File: config.mk
export PLATFORM = ihp-sg13g2
export DESIGN_NAME = alu_sequencer
export DESIGN_NICKNAME = d
export VERILOG_FILES = /design/src/rtl/alu_seq_pkg.sv /design/src/rtl/alu_seq_regfile.sv /design/src/rtl/alu_sequencer.sv
export SDC_FILE = /design/constraint.sdc
export NUM_CORES = 1
export LEC_CHECK = 0
export ABC_AREA = 1
export BUFFER_PORTS_ARGS = -buffer_cell sg13g2_buf_2
export CAP_MARGIN = 5
export CORE_ASPECT_RATIO = 1.5
export CORE_UTILIZATION = 55
export DETAILED_ROUTE_END_ITERATION = 16
export PLACE_DENSITY = 0.87
export RECOVER_POWER = 100
export SYNTH_ARGS = -nofsm -noshare
export SYNTH_HDL_FRONTEND = slang
export SYNTH_SLANG_ARGS = --single-unit
File: constraint.sdc
create_clock -name clk -period 4 [get_ports clk]
set_input_delay 0.4 -clock clk [delete_from_list [all_inputs] [get_ports clk]]
set_output_delay 0.4 -clock clk [all_outputs]
set_load 0.01 [all_outputs]
File: src/rtl/alu_seq_pkg.sv
// alu_seq_pkg: opcodes, FSM states, instruction field positions and width defaults for alu_sequencer
package alu_seq_pkg;
   localparam int DATA_W_DEF = 13;
   localparam int PC_W_DEF   = 8;
   localparam logic [2:0] OP_ADD  = 3'b000;
   localparam logic [2:0] OP_SUB  = 3'b001;
   localparam logic [2:0] OP_ADDI = 3'b010;
   localparam logic [2:0] OP_SUBI = 3'b011;
   localparam logic [2:0] OP_BR   = 3'b100;
   localparam logic [2:0] OP_BEQ  = 3'b101;
   localparam logic [2:0] OP_FADD = 3'b110;
   localparam logic [2:0] OP_FSUB = 3'b111;
   localparam int OP_HI = 15, OP_LO = 13;
   localparam int RD_HI = 12, RD_LO = 10;
   localparam int RS_HI = 9,  RS_LO = 7;
   localparam int RT_HI = 6,  RT_LO = 4;
   localparam int IMM_HI = 6, IMM_LO = 0;
   typedef enum logic [1:0] {IDLE, DECODE, EXEC, WB} state_t;
   function automatic logic writes_reg(input logic [2:0] op);
      case (op)
         OP_ADD, OP_SUB, OP_ADDI, OP_SUBI, OP_FADD, OP_FSUB: return 1'b1;
         default: return 1'b0;
      endcase
   endfunction
endpackage

File: src/rtl/alu_seq_regfile.sv
// alu_seq_regfile: NREG x DATA_W register file, R0 hardwired to zero
//   clk/reset          clock, synchronous active-high clear of all registers
//   we/waddr/wdata     synchronous write port
//   raddr_a/rdata_a    asynchronous read port A
//   raddr_b/rdata_b    asynchronous read port B
//   ALU_SEQ_OVERLAP_EN adds a write-first bypass onto both read ports
module alu_seq_regfile
   import alu_seq_pkg::*;
#(
   parameter int DATA_W = DATA_W_DEF,
   parameter int NREG   = 8
) (
   input  logic              clk,
   input  logic              reset,
   input  logic              we,
   input  logic [2:0]        waddr,
   input  logic [DATA_W-1:0] wdata,
   input  logic [2:0]        raddr_a,
   output logic [DATA_W-1:0] rdata_a,
   input  logic [2:0]        raddr_b,
   output logic [DATA_W-1:0] rdata_b
);
   logic [DATA_W-1:0] r_mem [NREG];
   logic [DATA_W-1:0] w_a, w_b;
   always_ff @(posedge clk) begin
      if (reset) begin
         for (int i = 0; i < NREG; i++) r_mem[i] <= '0;
      end else if (we && waddr != 3'd0) begin
         r_mem[waddr] <= wdata;
      end
   end
   assign w_a = (raddr_a == 3'd0) ? '0 : r_mem[raddr_a];
   assign w_b = (raddr_b == 3'd0) ? '0 : r_mem[raddr_b];
`ifdef ALU_SEQ_OVERLAP_EN
   assign rdata_a = (we && waddr == raddr_a && raddr_a != 3'd0) ? wdata : w_a;
   assign rdata_b = (we && waddr == raddr_b && raddr_b != 3'd0) ? wdata : w_b;
`else
   assign rdata_a = w_a;
   assign rdata_b = w_b;
`endif
endmodule

File: src/rtl/alu_sequencer.sv
// alu_sequencer: 4-state sequencer issuing instructions to the 13-bit ALU
//   clk/reset                  clock, synchronous active-high reset
//   instr_valid/instr_ready    instruction handshake, instr = {op,rd,rs,rt|imm7}
//   pc                         program counter
//   ALU_Op/ALU_IN1/ALU_IN2     registered ALU request, stable through EXEC and WB
//   ALU_Result/BEQ             ALU response, sampled in WB
//   wb_valid/wb_addr/wb_data   register write pulse in WB
//   busy                       high outside IDLE
//   ALU_SEQ_OVERLAP_EN         accepts the next instruction during WB (3 cycles/instr)
module alu_sequencer
   import alu_seq_pkg::*;
#(
   parameter int DATA_W = DATA_W_DEF,
   parameter int PC_W   = PC_W_DEF,
   parameter int NREG   = 8
) (
   input  logic              clk,
   input  logic              reset,
   input  logic              instr_valid,
   output logic              instr_ready,
   input  logic [15:0]       instr,
   output logic [PC_W-1:0]   pc,
   output logic [2:0]        ALU_Op,
   output logic [DATA_W-1:0] ALU_IN1,
   output logic [DATA_W-1:0] ALU_IN2,
   input  logic [DATA_W-1:0] ALU_Result,
   input  logic              BEQ,
   output logic              wb_valid,
   output logic [2:0]        wb_addr,
   output logic [DATA_W-1:0] wb_data,
   output logic              busy
);
   state_t            r_state, w_next;
   logic [15:0]       r_instr;
   logic [PC_W-1:0]   r_pc;
   logic [2:0]        r_alu_op;
   logic [DATA_W-1:0] r_in1, r_in2;
   logic [2:0]        w_op, w_rd, w_rs, w_rt;
   logic [6:0]        w_imm7;
   logic [DATA_W-1:0] w_sext, w_rda, w_rdb;
   logic              w_hs, w_wb;
   assign w_op   = r_instr[OP_HI:OP_LO];
   assign w_rd   = r_instr[RD_HI:RD_LO];
   assign w_rs   = r_instr[RS_HI:RS_LO];
   assign w_rt   = r_instr[RT_HI:RT_LO];
   assign w_imm7 = r_instr[IMM_HI:IMM_LO];
   assign w_sext = {{(DATA_W-7){w_imm7[6]}}, w_imm7};
   assign w_hs   = instr_valid && instr_ready;
   // BEQ compares R[rd] with R[rs], so port A is steered to rd for that op
   alu_seq_regfile #(.DATA_W(DATA_W), .NREG(NREG)) u_rf (
      .clk     (clk),
      .reset   (reset),
      .we      (w_wb),
      .waddr   (w_rd),
      .wdata   (ALU_Result),
      .raddr_a (w_op == OP_BEQ ? w_rd : w_rs),
      .rdata_a (w_rda),
      .raddr_b (w_op == OP_BEQ ? w_rs : w_rt),
      .rdata_b (w_rdb)
   );
   always_ff @(posedge clk) begin
      if (reset) r_state <= IDLE;
      else       r_state <= w_next;
   end
   // WB only sees a handshake when overlap makes instr_ready high there
   always_comb begin
      w_next = r_state == IDLE   ? (w_hs ? DECODE : IDLE) :
               r_state == DECODE ? EXEC :
               r_state == EXEC   ? WB :
                                   (w_hs ? DECODE : IDLE);
   end
   always_comb begin
`ifdef ALU_SEQ_OVERLAP_EN
      instr_ready = !reset && (r_state == IDLE || r_state == WB);
`else
      instr_ready = !reset && r_state == IDLE;
`endif
      busy     = r_state != IDLE;
      w_wb     = r_state == WB && writes_reg(w_op) && w_rd != 3'd0 && !reset;
      wb_valid = w_wb;
      wb_addr  = w_wb ? w_rd : 3'd0;
      wb_data  = w_wb ? ALU_Result : '0;
   end
   always_ff @(posedge clk) begin
      if (reset) begin
         r_instr  <= '0;
         r_pc     <= '0;
         r_alu_op <= '0;
         r_in1    <= '0;
         r_in2    <= '0;
      end else begin
         if (w_hs) r_instr <= instr;
         if (r_state == DECODE) begin
            r_alu_op <= w_op;
            r_in1    <= w_op == OP_BR ? {{(DATA_W-PC_W){1'b0}}, r_pc} : w_rda;
            r_in2    <= (w_op == OP_BR || w_op == OP_ADDI || w_op == OP_SUBI) ? w_sext : w_rdb;
         end
         if (r_state == WB)
            r_pc <= w_op == OP_BR           ? ALU_Result[PC_W-1:0] :
                    (w_op == OP_BEQ && BEQ) ? r_pc + w_sext[PC_W-1:0] :
                                              r_pc + 1'b1;
      end
   end
   assign pc      = r_pc;
   assign ALU_Op  = r_alu_op;
   assign ALU_IN1 = r_in1;
   assign ALU_IN2 = r_in2;
endmodule
After elaboration in Yosys (flattened, before gate mapping)
Memories as Yosys holds them, arrays and structs flattened.
Index checks and enable logic that the tools add are counted.
{"block": "totals", "reg_bits": 55, "ramBits": 104, "in_bits": 33, "out_inout_bits": 56, "wordCells": 60, "mem_count": 1}
{"block": "classes", "n_addsub": 2, "eq_ne": 10, "mux": 23, "n_reduce_logical": 18}
{"memory": "u_rf.r_mem", "words": 8, "width": 13, "rd": 2, "rd_ports_with_merged_regs": 0, "write_ports": 8, "line": "alu_seq_regfile.sv:23", "text": "logic [DATA_W-1:0] r_mem [NREG];"}
{"cell": "2-to-1 mux 13 bit", "n": 6}
{"cell": "2-to-1 mux 8 bit", "n": 2}
{"cell": "OR reduction 13 bit", "n": 1}
{"cell": "== test 3 bit, second input constant", "n": 4}
{"cell": "2-to-1 mux 3 bit", "n": 4}
{"cell": "logical NOT 3 bit", "n": 3}
{"cell": "adder 8 x 1 -> 8 bit, second input constant", "n": 1}
{"cell": "adder 8 bit", "n": 1}
{"cell": "2-to-1 mux 1 bit", "n": 8}
{"cell": "logical AND 1 bit", "n": 7}
{"cell": "== test 3 x 2 -> 1 bit, second input constant", "n": 2}
{"cell": "2-to-1 mux 2 bit", "n": 3}
{"cell": "OR reduction 6 bit", "n": 1}
{"cell": "== test 2 bit, second input constant", "n": 2}
{"cell": "== test 3 x 1 -> 1 bit, second input constant", "n": 1}
{"cell": "nonzero test 3 bit", "n": 1}
{"cell": "== test 2 x 1 -> 1 bit, second input constant", "n": 1}
{"cell": "logical NOT 2 bit", "n": 1}
{"cell": "logical OR 1 bit", "n": 2}
{"cell": "nonzero test 2 bit", "n": 1}
{"cell": "logical NOT 1 bit", "n": 1}

Logic depth before layout (Yosys ltp)
Gate-level depths: netlist of the first run.
{"block": "depth", "word_depth": 12, "depth_mapped": 19, "ltp_nobuf": 19}

By module
From an unflattened synthesis of the first run, not the netlist that was laid out.
{"block": "hier_totals", "cells_unflattened": 1268, "area_unflattened_um2": 16331.4}
{"module": "alu_seq_regfile", "n_inst": 1, "cells_per_inst": 904, "area_each_um2": 11069.7, "seq_area_each_um2": 4458.0}
{"module": "alu_sequencer", "n_inst": 1, "cells_per_inst": 364, "area_each_um2": 5261.8, "seq_area_each_um2": 2694.4}

Worst setup path after synthesis of the first run
OpenSTA, ideal clock, no wires.
{"block": "synth_timing", "path_kind": "in2out", "from": "in reset", "to": "out wb_data[10]", "arrival_time_ns": 1.280, "required_ns": 3.600, "path_slack_ns": 2.320, "path_stages": 10, "path_buffers": 3, "path_cell_list": "buf_2 -> nor2_2 -> inv_2 -> nor2_1 -> inv_1 -> nor2_1 -> buf_4 -> nor2_1 -> buf_1 -> nor2_1"}
{"block": "synth_between", "elab_chain_len": 3}
{"element": "from (decl)", "line": "alu_sequencer.sv:18", "text": "input logic reset,"}
{"element": "logical NOT 1 bit", "line": "alu_sequencer.sv:79", "text": "w_wb = r_state == WB && writes_reg(w_op) && w_rd != 3'd0 && !reset;"}
{"element": "logical AND 1 bit", "line": "alu_sequencer.sv:79"}
{"element": "2-to-1 mux 13 bit", "line": "alu_sequencer.sv:82", "text": "wb_data = w_wb ? ALU_Result : '0;"}
{"element": "to (decl)", "line": "alu_sequencer.sv:30", "text": "output logic [DATA_W-1:0] wb_data,"}
No other way between the ends.

Worst setup path after layout of the first run
{"block": "layout_timing", "from": "reg r_state[0]", "to": "out wb_data[10]"}
{"block": "layout_between", "elab_chain_len": 5}
{"element": "from (decl)", "line": "alu_sequencer.sv:33", "text": "state_t r_state, w_next;"}
{"element": "from (signal assigned)", "line": "alu_sequencer.sv:63", "text": "else r_state <= w_next;"}
{"element": "== test 2 bit", "line": "alu_sequencer.sv:79"}
{"element": "logical AND 1 bit (3 in a row)", "line": "alu_sequencer.sv:79"}
{"element": "2-to-1 mux 13 bit", "line": "alu_sequencer.sv:82"}
No other way between the ends.

==> key figures, run 1 <==
Die
  – Initial Utilization: 0.564
  – # Taps: 0
  – FP Rows: 51
  – Die width: 166 um
  – Ports: 89
  – Die height: 232 um
  – DIE AREA: 38500 um2
  – Std-Cell Core Area: 25200 um2

CTS
  – CTS root buf: buf_8
  – Post-CTS Hold Buffers: 0
  – CTS tree: done
  – Clock buffer depth: 3
  – Clock-pin slew of the registers on the worst-case setup and hold paths: 0.02 ns
  – Post-CTS setup buffers: 0
  – CTS sink cnt: 146
  – H-tree depth: 5
  – Clk Latency, worst-skew pair: 0.37 ns
  – Cts repair resizes: 0
  – CTS buffer count: 49

Final layout
  – Fillers: 1168
  – Finished Cell Area: 17500 um2
  – Multi-input combinational cell area: 5940 um2
  – Share of layout cells above drive strength 1: 0.0677
  – # diodes: 0
  – Layout area overhead: 23.4%
  – Register Area: 7150 um2
  – Layout net count: 1321

STA
  – Worst relative slew slack: 0.828
  – Final setup viols: 0
  – Final period utilization: 0.645
  – Final hold vios: 0
  – Slew @ Worst Pin: 0.430 ns
  – Tmin final: 2.58 ns
  – Post-Route Setup TNS: 0 ns
  – Fin Clk Skew: 0.00853 ns
  – Max frequency: 0.388 GHz
  – RSZ-0062 raised after global routing: no
  – Max-fanout violation count: 1
  – Slew Limit Fails: 0

Worst setup path
  – Reg2reg path depth: 12
  – Flop-to-flop setup slack: 1.63 ns
  – Worst-path fanout max: 8
  – CP Launch Type: flip-flop
  – Critical path capture point type: output pin
  – Crit path DAT: 2.18 ns
  – Worst EP required: 3.60 ns
  – Crit Path Category: reg -> out

Routing
  – Post-route DRC: 0
  – DR WL Metal3: 14.1 mm
  – Drt total wl: 35.1 mm
  – Starting DRC count in detailed routing: 687
  – First-pass DRT Iterations: 5
  – Post-DR wirelength/cell: 27.0 um
  – Metal2 WL: 17.8 mm
  – Metal4 routed wirelength: 3.23 mm
  – Via density: 6.28
  – Antenna Nets Post-Route: 0
  – Via count: 8158

Pwr
  – Sw frac: 0.184
  – Seq pwr share: 0.506
  – Peak supply drop: 5060 uV
  – Logic gate share of total power: 0.064
  – NetSw: 0.000740 W
  – Clock network fraction of total power: 0.430
  – Pint: 0.00328 W
  – Pwr dens: 230 nW/um2
  – Pleak: 589 nW

Yosys
  – FF+latch count, synth: 146
  – Mean post-synth cell area: 14.3 um2
  – Register area share after synthesis: 0.504
  – Yosys cell types: 24
  – Mapped cell area: 14200 um2
  – Synth warnings: 1
  – Cells after Synth: 994

Global route
  – Vias in the first global route: 7766
  – Initial antenna violation count: 0
  – Largest net degree at the start of global routing: 17
  – Gr ovfl total: 0
  – First-pass GRT wire length: 54.5 mm
  – Total track usage: 0.124

Place
  – DP HPWL: 27.0 mm
  – RD Place Congestion: 0.554
  – PortBufs: 88
  – Placed Area: 16100 um2

Run status
  – Status: finished, violations left
  – Failing checks: fanout limit

Min path
  – Worst Hold Depth: 3
  – Min-Delay Path Class: in -> reg

Flow run
  – MaxCap Viol Count: 0
[kinds of logic after synthesis]
family / synth area share
AND/OR/NAND/NOR: 0.160
AO/OA/AOI/OAI: 0.249
XOR/XNOR: 0.0123
buffers and inverters: 0.0744
other: 0.000511
flip-flops: 0.504
[placed cells by master (no fill, tap or decap), types with 16 or more instances in the layout]
cell type / netlist / routed
o21ai_1: 220 / 220
nand2_1: 167 / 171
dfrbpq_1: 146 / 146
tiehi: 1 / 146
a21oi_1: 139 / 139
buf_1: 50 / 135
inv_1: 89 / 106
nor2_1: 47 / 50
nand3_1: 47 / 47
buf_8: 0 / 33
buf_2: 17 / 31
a22oi_1: 26 / 26
buf_16: 0 / 16
[through the flow]
stage | hold WS [ns] | worst slack [ns] | power (W) | util | instances
2_1_floorplan | 0.262 | 2.32 | 0.00221 | - | 1139
3_3_place_gp | 0.277 | 1.91 | 0.00230 | 0.639 | 1237
3_5_place_dp | 0.283 | 1.88 | 0.00230 | 0.639 | 1237
4_1_cts | 0.213 | 1.58 | 0.00402 | 0.702 | 1300
5_1_grt | 0.217 | 1.20 | 0.00412 | 0.696 | 1300
6_report | 0.234 | 1.42 | 0.00402 | 0.696 | 1300
[Yosys cell counts]
library cell  count  share of area
a21oi_1         139          0.089
xor2_1            8         0.0082
nor2_2            3         0.0023
and2_1            2         0.0013
nand3_1          47          0.030
nor2_1           47          0.024
buf_1            50          0.026
tiehi             1        0.00051
buf_4             1         0.0010
nand2b_1          6         0.0038
nor3_2            2         0.0023
inv_2             4         0.0020
xnor2_1           4         0.0041
inv_4             1        0.00077
nor3_1            2         0.0013
dfrbpq_1        146           0.50
nand2_2          10         0.0077
inv_1            89          0.034
o21ai_1         220           0.14
a22oi_1          26          0.020
nand4_1           1        0.00077
buf_2            17          0.011
nor2b_1           1        0.00064
nand2_1         167          0.085
[worst max-delay path: stages, from the launching register on]
cell      delay (ns)
dfrbpq_1        0.21
nand2_1         0.09
nor2_1          0.24
inv_1           0.16
nor2_1          0.11
inv_1           0.11
nor2_1          0.23
nor2_1          0.19
buf_1           0.16
buf_1           0.15
nor2_1          0.07
buf_1           0.11
[state kept, by name, summed over array words and instances (netlist names)]
name        cells
ALU_IN1        13
r_instr        16
ALU_IN2        13
ALU_Op          3
r_state         2
pc              8
u_rf.r_mem     91
[final cells by class]
type,instances,share of cell area
clock inverter,14,0.00435
sequential,146,0.408
timing repair buffer,166,0.0720
tie,146,0.0605
clock buffer,49,0.0859
multi-input combinational,685,0.339
inverter,94,0.0296
[metal layers]
metal,track usage,vias to the layer above,part of all wire
Metal1,-,3920,-
Metal2,0.338,3795,0.51
Metal3,0.172,441,0.40
Metal4,0.00882,2,0.092
Metal5,0,-,0.00034
[path summary, 6_finish.rpt]
kind                                                 startpoint                               to
worst max register to register            r_state[0]$_SDFF_PP0_  u_rf.r_mem[6][10]$_SDFFCE_PN0P_
worst min-delay path                                instr_valid            r_state[0]$_SDFF_PP0_
worst min register to register  u_rf.r_mem[3][10]$_SDFFCE_PN0P_  u_rf.r_mem[3][10]$_SDFFCE_PN0P_
worst max-delay path                      r_state[0]$_SDFF_PP0_                      wb_data[10]
[power by group through the flow]
stage          registers, W  clock network (W)  logic, W
4_1_cts             0.00203            0.00173  0.000257
6_report            0.00203            0.00173  0.000259
3_5_place_dp        0.00205                  0  0.000253
2_1_floorplan       0.00205                  0  0.000158
5_1_grt             0.00203            0.00179  0.000289
3_3_place_gp        0.00205                  0  0.000249
(Power assumes the default switching activity.)
==> inputs of run 2 (changes only) <==
==> constraint.sdc (replaced) <==
create_clock -name clk -period 2.7 [get_ports clk]
set_input_delay 0.27 -clock clk [delete_from_list [all_inputs] [get_ports clk]]
set_output_delay 0.27 -clock clk [all_outputs]
set_load 0.01 [all_outputs]
==> run 2 against run 1 <==
  * The run still ends with fanout limit unresolved
  * Final cell count up 0.23%
  * Total power up 48%
  * Die area unchanged
  * Utilization up 0.14 points
  * Register-to-register slack worse by 1.2 ns
  * Flip-flop and latch count unchanged
  * Setup slack worse by 1.0 ns
  * Via count up 3.3%
  * Critical endpoint is now ALU_IN2[0]$_SDFFE_PP0P_
  * Non-clock buffer count up 3
  * Wire length up 4.6%
  * Highest routed layer unchanged
  * Clock power up 48%
  * Global-route usage up 0.43 points
==> key figures, run 2 (synthesized netlist as in run 1, its figures left out) <==
Run status
  – Status: finished, violations left
  – Failing checks: fanout limit

Worst setup path
  – Crit Path Category: reg -> reg
  – Most frequent CP cell: nand3_1
  – Reg2reg path depth: 9
  – Worst EP required: 2.94 ns
  – Critical-path top delay cell: o21ai_1
  – CP Capture Point: ALU_IN2[0]$_SDFFE_PP0P_
  – Worst stage delay on the critical path: 0.46 ns
  – Crit path DAT: 2.54 ns
  – Critical path capture point type: flip-flop
  – Flop-to-flop setup slack: 0.39 ns
  – Worst-path fanout max: 8
  – RR Endpoint: ALU_IN2[0]$_SDFFE_PP0P_
  – CP Launch Type: flip-flop
  – Reg-to-Reg Start: r_instr[13]$_SDFFE_PP0P_
  – Critical Path Source: r_instr[13]$_SDFFE_PP0P_
  – Crit path cell chain: nand3_1 > o21ai_1 > inv_1 > nor2_1 > buf_1 > a22oi_1 > nand2_1 > nand3_1 > a21oi_1

Die
  – Std-Cell Core Area: 25200 um2
  – FP Rows: 51
  – Initial Utilization: 0.564
  – # Taps: 0
  – DIE AREA: 38500 um2
  – Die height: 232 um
  – Die width: 166 um
  – Ports: 89

STA
  – Max-fanout violation count: 1
  – Post-Route Setup TNS: 0 ns
  – Hold slack: 0.110 ns
  – Final hold vios: 0
  – Final setup viols: 0
  – Max frequency: 0.433 GHz
  – Tmin final: 2.31 ns
  – Slew @ Worst Pin: 0.450 ns
  – Final period utilization: 0.854
  – Worst relative slew slack: 0.821
  – Slew Limit Fails: 0
  – RSZ-0062 raised after global routing: no
  – Fin Clk Skew: 0.00696 ns

Final layout
  – Multi-input combinational cell area: 5950 um2
  – Commonest cells after routing, fill and taps aside: o21ai_1, nand2_1, dfrbpq_1, tiehi, a21oi_1
  – Largest register by flop count: u_rf.r_mem
  – Largest regs: u_rf.r_mem: 91 flops, r_instr: 16 flops
  – Fillers: 1158
  – Layout net count: 1324
  – Layout area overhead: 23.6%
  – Most common cell after layout, fill and taps aside: o21ai_1
  – Register Area: 7150 um2
  – Number of flip-flops in the largest register: 91
  – # diodes: 0
  – Share of layout cells above drive strength 1: 0.0698

Global route
  – Gr ovfl total: 0
  – First-pass GRT wire length: 56.0 mm
  – Initial antenna violation count: 0
  – Total track usage: 0.128
  – Vias in the first global route: 7828
  – Largest net degree at the start of global routing: 17

Routing
  – Starting DRC count in detailed routing: 848
  – Via density: 6.47
  – Post-DR wirelength/cell: 28.2 um
  – Via count: 8431
  – First-pass DRT Iterations: 5
  – Drt total wl: 36.7 mm
  – Antenna Nets Post-Route: 0
  – Post-route DRC: 0

CTS
  – Post-CTS setup buffers: 0
  – Clk Latency, worst-skew pair: 0.37 ns
  – Clock-pin slew of the registers on the worst-case setup and hold paths: 0.03 ns
  – CTS root buf: buf_8
  – Clock buffer depth: 3
  – Post-CTS Hold Buffers: 0
  – H-tree depth: 5
  – Cts repair resizes: 0
  – CTS tree: done
  – CTS sink cnt: 146
  – CTS buffer count: 49

Place
  – DP HPWL: 27.8 mm
  – RD Place Congestion: 0.550
  – PortBufs: 88

Pwr
  – Pwr dens: 340 nW/um2
  – Power Total: 0.00596 W
  – Peak supply drop: 7930 uV
  – Pleak: 590 nW

Min path
  – Worst Hold Depth: 3
  – Min-Delay Path Class: in -> reg
  – HP Start: instr_valid

Flow run
  – MaxCap Viol Count: 0
==> run 2: cell count changes in the layout (fill, tap and decap cells not counted), sizes merged <==
cell | before | now
buf | 215 | 218
==> run 2: through the flow <==
stage	setup WS (ns)	utilization	instance area, um2	instances
global route	0.189	0.697	17500	1303
detailed placement	0.617	0.640	16100	1240
CTS	0.484	0.702	17700	1303
global placement	0.632	0.640	16100	1240
floorplan	1.28	-	15200	1139
finish	0.393	0.697	17500	1303
==> run 2: routing by layer <==
metal	track usage	wire (um)	up-vias
Metal2	0.349	17900	3862
Metal4	0.0186	4650	31
Metal1	-	-	3922
Metal3	0.170	14000	616
Metal5	0	205	-
==> run 2: worst max-delay path: cells and delay by family, from the launching register on <==
kind	cells	cell delay, ns
buffers and inverters	2	0.50
AOI/OAI and AO/OA	3	0.68
and+or+nand+nor	4	0.75
DFF	1	0.24
==> run 2: how the worst min path moves through the flow <==
stage                                                 to
after floorplan                    r_state[0]$_SDFF_PP0_
after global placement             r_state[0]$_SDFF_PP0_
after detailed placement  u_rf.r_mem[4][4]$_SDFFCE_PN0P_
after CTS                          r_state[0]$_SDFF_PP0_
after global routing               r_state[0]$_SDFF_PP0_
final                              r_state[0]$_SDFF_PP0_
==> run 2: power breakdown <==
part           total [W]  switching [W]  internal [W]
registers        0.00301      0.0000236       0.00299
logic           0.000390       0.000292     0.0000983
clock network    0.00256       0.000787       0.00177
total            0.00596        0.00110       0.00486
==> run 2: area by class of cell <==
| cell class | instances | share of cell area |
|---|---|---|
| sequential | 146 | 0.408 |
| clock inverter | 14 | 0.00434 |
| multi-input combinational | 685 | 0.339 |
| clock buffer | 49 | 0.0857 |
| timing repair buffer | 169 | 0.0732 |
| tie | 146 | 0.0604 |
| inverter | 94 | 0.0296 |
==> inputs of run 3 (changes only) <==
--- a/config.mk
+++ b/config.mk
@@ -9,9 +9,9 @@
 export BUFFER_PORTS_ARGS = -buffer_cell sg13g2_buf_2
 export CAP_MARGIN = 5
 export CORE_ASPECT_RATIO = 1.5
-export CORE_UTILIZATION = 55
+export CORE_UTILIZATION = 49
 export DETAILED_ROUTE_END_ITERATION = 16
-export PLACE_DENSITY = 0.87
+export PLACE_DENSITY = 0.79
 export RECOVER_POWER = 100
 export SYNTH_ARGS = -nofsm -noshare
 export SYNTH_HDL_FRONTEND = slang
==> run 3 against run 2 <==
  * The flow still finishes with violations (fanout limit)
  * Critical path type is now reg -> out
  * Critical path depth grew 2
  * Sequential share of layout area shrank 0.072 points
  * Cell area grew 0.18%
  * Wire length shrank 1.5%
  * First-iteration DRC count shrank 22%
  * Fmax shrank 2.3%
  * Register-to-register slack gained 0.07 ns
  * Flip-flop and latch count is the same
==> key figures, run 3 (synthesized netlist as in run 1, its figures left out) <==
Run status
  – Status: finished, violations left
  – Failing checks: fanout limit

Final layout
  – Fillers: 1519
  – Largest regs: u_rf.r_mem: 91 flops, r_instr: 16 flops
  – Number of flip-flops in the largest register: 91
  – Share of layout cells above drive strength 1: 0.0704
  – Layout area overhead: 23.8%
  – Largest register by flop count: u_rf.r_mem
  – Most common cell after layout, fill and taps aside: o21ai_1
  – Layout net count: 1328
  – Final Util: 0.623
  – Commonest cells after routing, fill and taps aside: o21ai_1, nand2_1, dfrbpq_1, tiehi, buf_1
  – # diodes: 0
  – Finished Cell Area: 17600 um2

Worst setup path
  – Worst-path fanout max: 8
  – Worst stage delay on the critical path: 0.25 ns
  – Crit path DAT: 2.09 ns
  – CP Launch Type: flip-flop
  – Critical-path top delay cell: nor2_1
  – Critical path capture point type: output pin
  – Crit Path Category: reg -> out
  – Most frequent CP cell: nor2_1
  – Worst EP required: 2.43 ns
  – CP Buf/Inv Count: 5
  – Crit path cell chain: nand2_1 > nor2_1 > inv_2 > nor2_1 > inv_1 > nor2_1 > nor2_1 > buf_1 > buf_1 > nor2_1 > buf_1
  – CP top delay family: simple AND/OR/NAND/NOR gates

CTS
  – Post-CTS Hold Buffers: 0
  – Cts repair resizes: 0
  – Post-CTS setup buffers: 0
  – Clk Latency, worst-skew pair: 0.37 ns
  – Clock buffer depth: 3
  – CTS buffer count: 49
  – Clock-pin slew of the registers on the worst-case setup and hold paths: 0.03 ns
  – H-tree depth: 5
  – CTS root buf: buf_8
  – CTS sink cnt: 146
  – CTS tree: done

STA
  – Final setup margin: 0.338 ns
  – Max frequency: 0.423 GHz
  – Max-fanout violation count: 1
  – RSZ-0062 raised after global routing: no
  – Slew Limit Fails: 0
  – Final hold vios: 0
  – Final period utilization: 0.875
  – Post-Route Setup TNS: 0 ns
  – Tmin final: 2.36 ns
  – Fin Clk Skew: 0.00882 ns
  – Final setup viols: 0
  – Worst relative slew slack: 0.827
  – Slew @ Worst Pin: 0.433 ns

Routing
  – First-pass DRT Iterations: 5
  – Post-DR wirelength/cell: 27.6 um
  – Antenna Nets Post-Route: 0
  – Via density: 6.33
  – Starting DRC count in detailed routing: 662
  – Drt total wl: 36.1 mm
  – Via count: 8276
  – Metal2 WL: 17.9 mm
  – DR WL Metal3: 14.4 mm
  – Post-route DRC: 0
  – Metal4 routed wirelength: 3.79 mm
  – Max layer used: Metal5

Die
  – Ports: 89
  – FP Rows: 54
  – Std-Cell Core Area: 28200 um2
  – Die height: 243 um
  – Die width: 174 um
  – # Taps: 0
  – DIE AREA: 42400 um2
  – Initial Utilization: 0.503

Pwr
  – Peak supply drop: 5460 uV
  – Pleak: 751 nW
  – Power Total: 0.00597 W
  – Pwr dens: 339 nW/um2

Global route
  – Initial antenna violation count: 0
  – Largest net degree at the start of global routing: 17
  – Vias in the first global route: 7691
  – Gr ovfl total: 0
  – Total track usage: 0.115
  – First-pass GRT wire length: 54.3 mm

Place
  – Pre-CTS setup slack: 0.660 ns
  – Placed Area: 16100 um2
  – DP HPWL: 28.1 mm
  – PortBufs: 88
  – RD Place Congestion: 0.574

Flow run
  – MaxCap Viol Count: 0

Min path
  – Min-Delay Path Class: in -> reg
[run 3: cell count changes in the layout (fill, tap and decap cells not counted), sizes merged]
cell  before  now
buf      218  222
[run 3: area by class of cell]
type                    count  area, um2  share of cell area
repair buffers            173       1310              0.0747
flip-flops and latches    146       7150               0.407
inverters                  94        521              0.0296
clock buffers              49       1500              0.0856
tie cells                 146       1060              0.0603
clock inverters            14       76.2             0.00434
multi-input cells         685       5950               0.338
[run 3: worst paths after layout]
path | cells past startpoint | slack, ns | startpoint | end
worst max-delay path | 11 | 0.34 | r_state[1]$_SDFF_PP0_ | wb_data[10]
worst min-delay path | 3 | 0.1 | instr_valid | r_state[0]$_SDFF_PP0_
worst max register to register | 11 | 0.46 | r_state[1]$_SDFF_PP0_ | u_rf.r_mem[6][3]$_SDFFCE_PN0P_
worst min register to register | 2 | 0.29 | ALU_Op[0]$_SDFFE_PP0P_ | ALU_Op[0]$_SDFFE_PP0P_
[run 3: per-stage QoR]
step                hold slack [ns]  std cells
floorplan                     0.262       1139
global placement              0.278       1244
detailed placement            0.282       1244
CTS                          0.0700       1307
global route                 0.0904       1307
finish                       0.0962       1307
[run 3: worst register-to-register path, stage delays in order, from the launching register on]
cell and delay (ns):
dfrbpq_1 0.21, nand2_1 0.09, nor2_1 0.22, inv_2 0.09, nor2_1 0.06, inv_1 0.08
nor2_1 0.25, nor2_1 0.25, nor3_1 0.26, inv_1 0.22, buf_1 0.21, o21ai_1 0.14
[run 3: metal layers]
layer	global-route usage	vias to the layer above
Metal1	-	3930
Metal2	0.309	3844
Metal3	0.157	491
Metal4	0.0165	11
Metal5	0	-
[run 3: where the power goes]
| group | switching (W) | total [W] | internal, W |
|---|---|---|---|
| registers | 0.0000213 | 0.00301 | 0.00299 |
| clock network | 0.000797 | 0.00257 | 0.00177 |
| logic | 0.000286 | 0.000385 | 0.0000989 |
| total | 0.00110 | 0.00597 | 0.00486 |
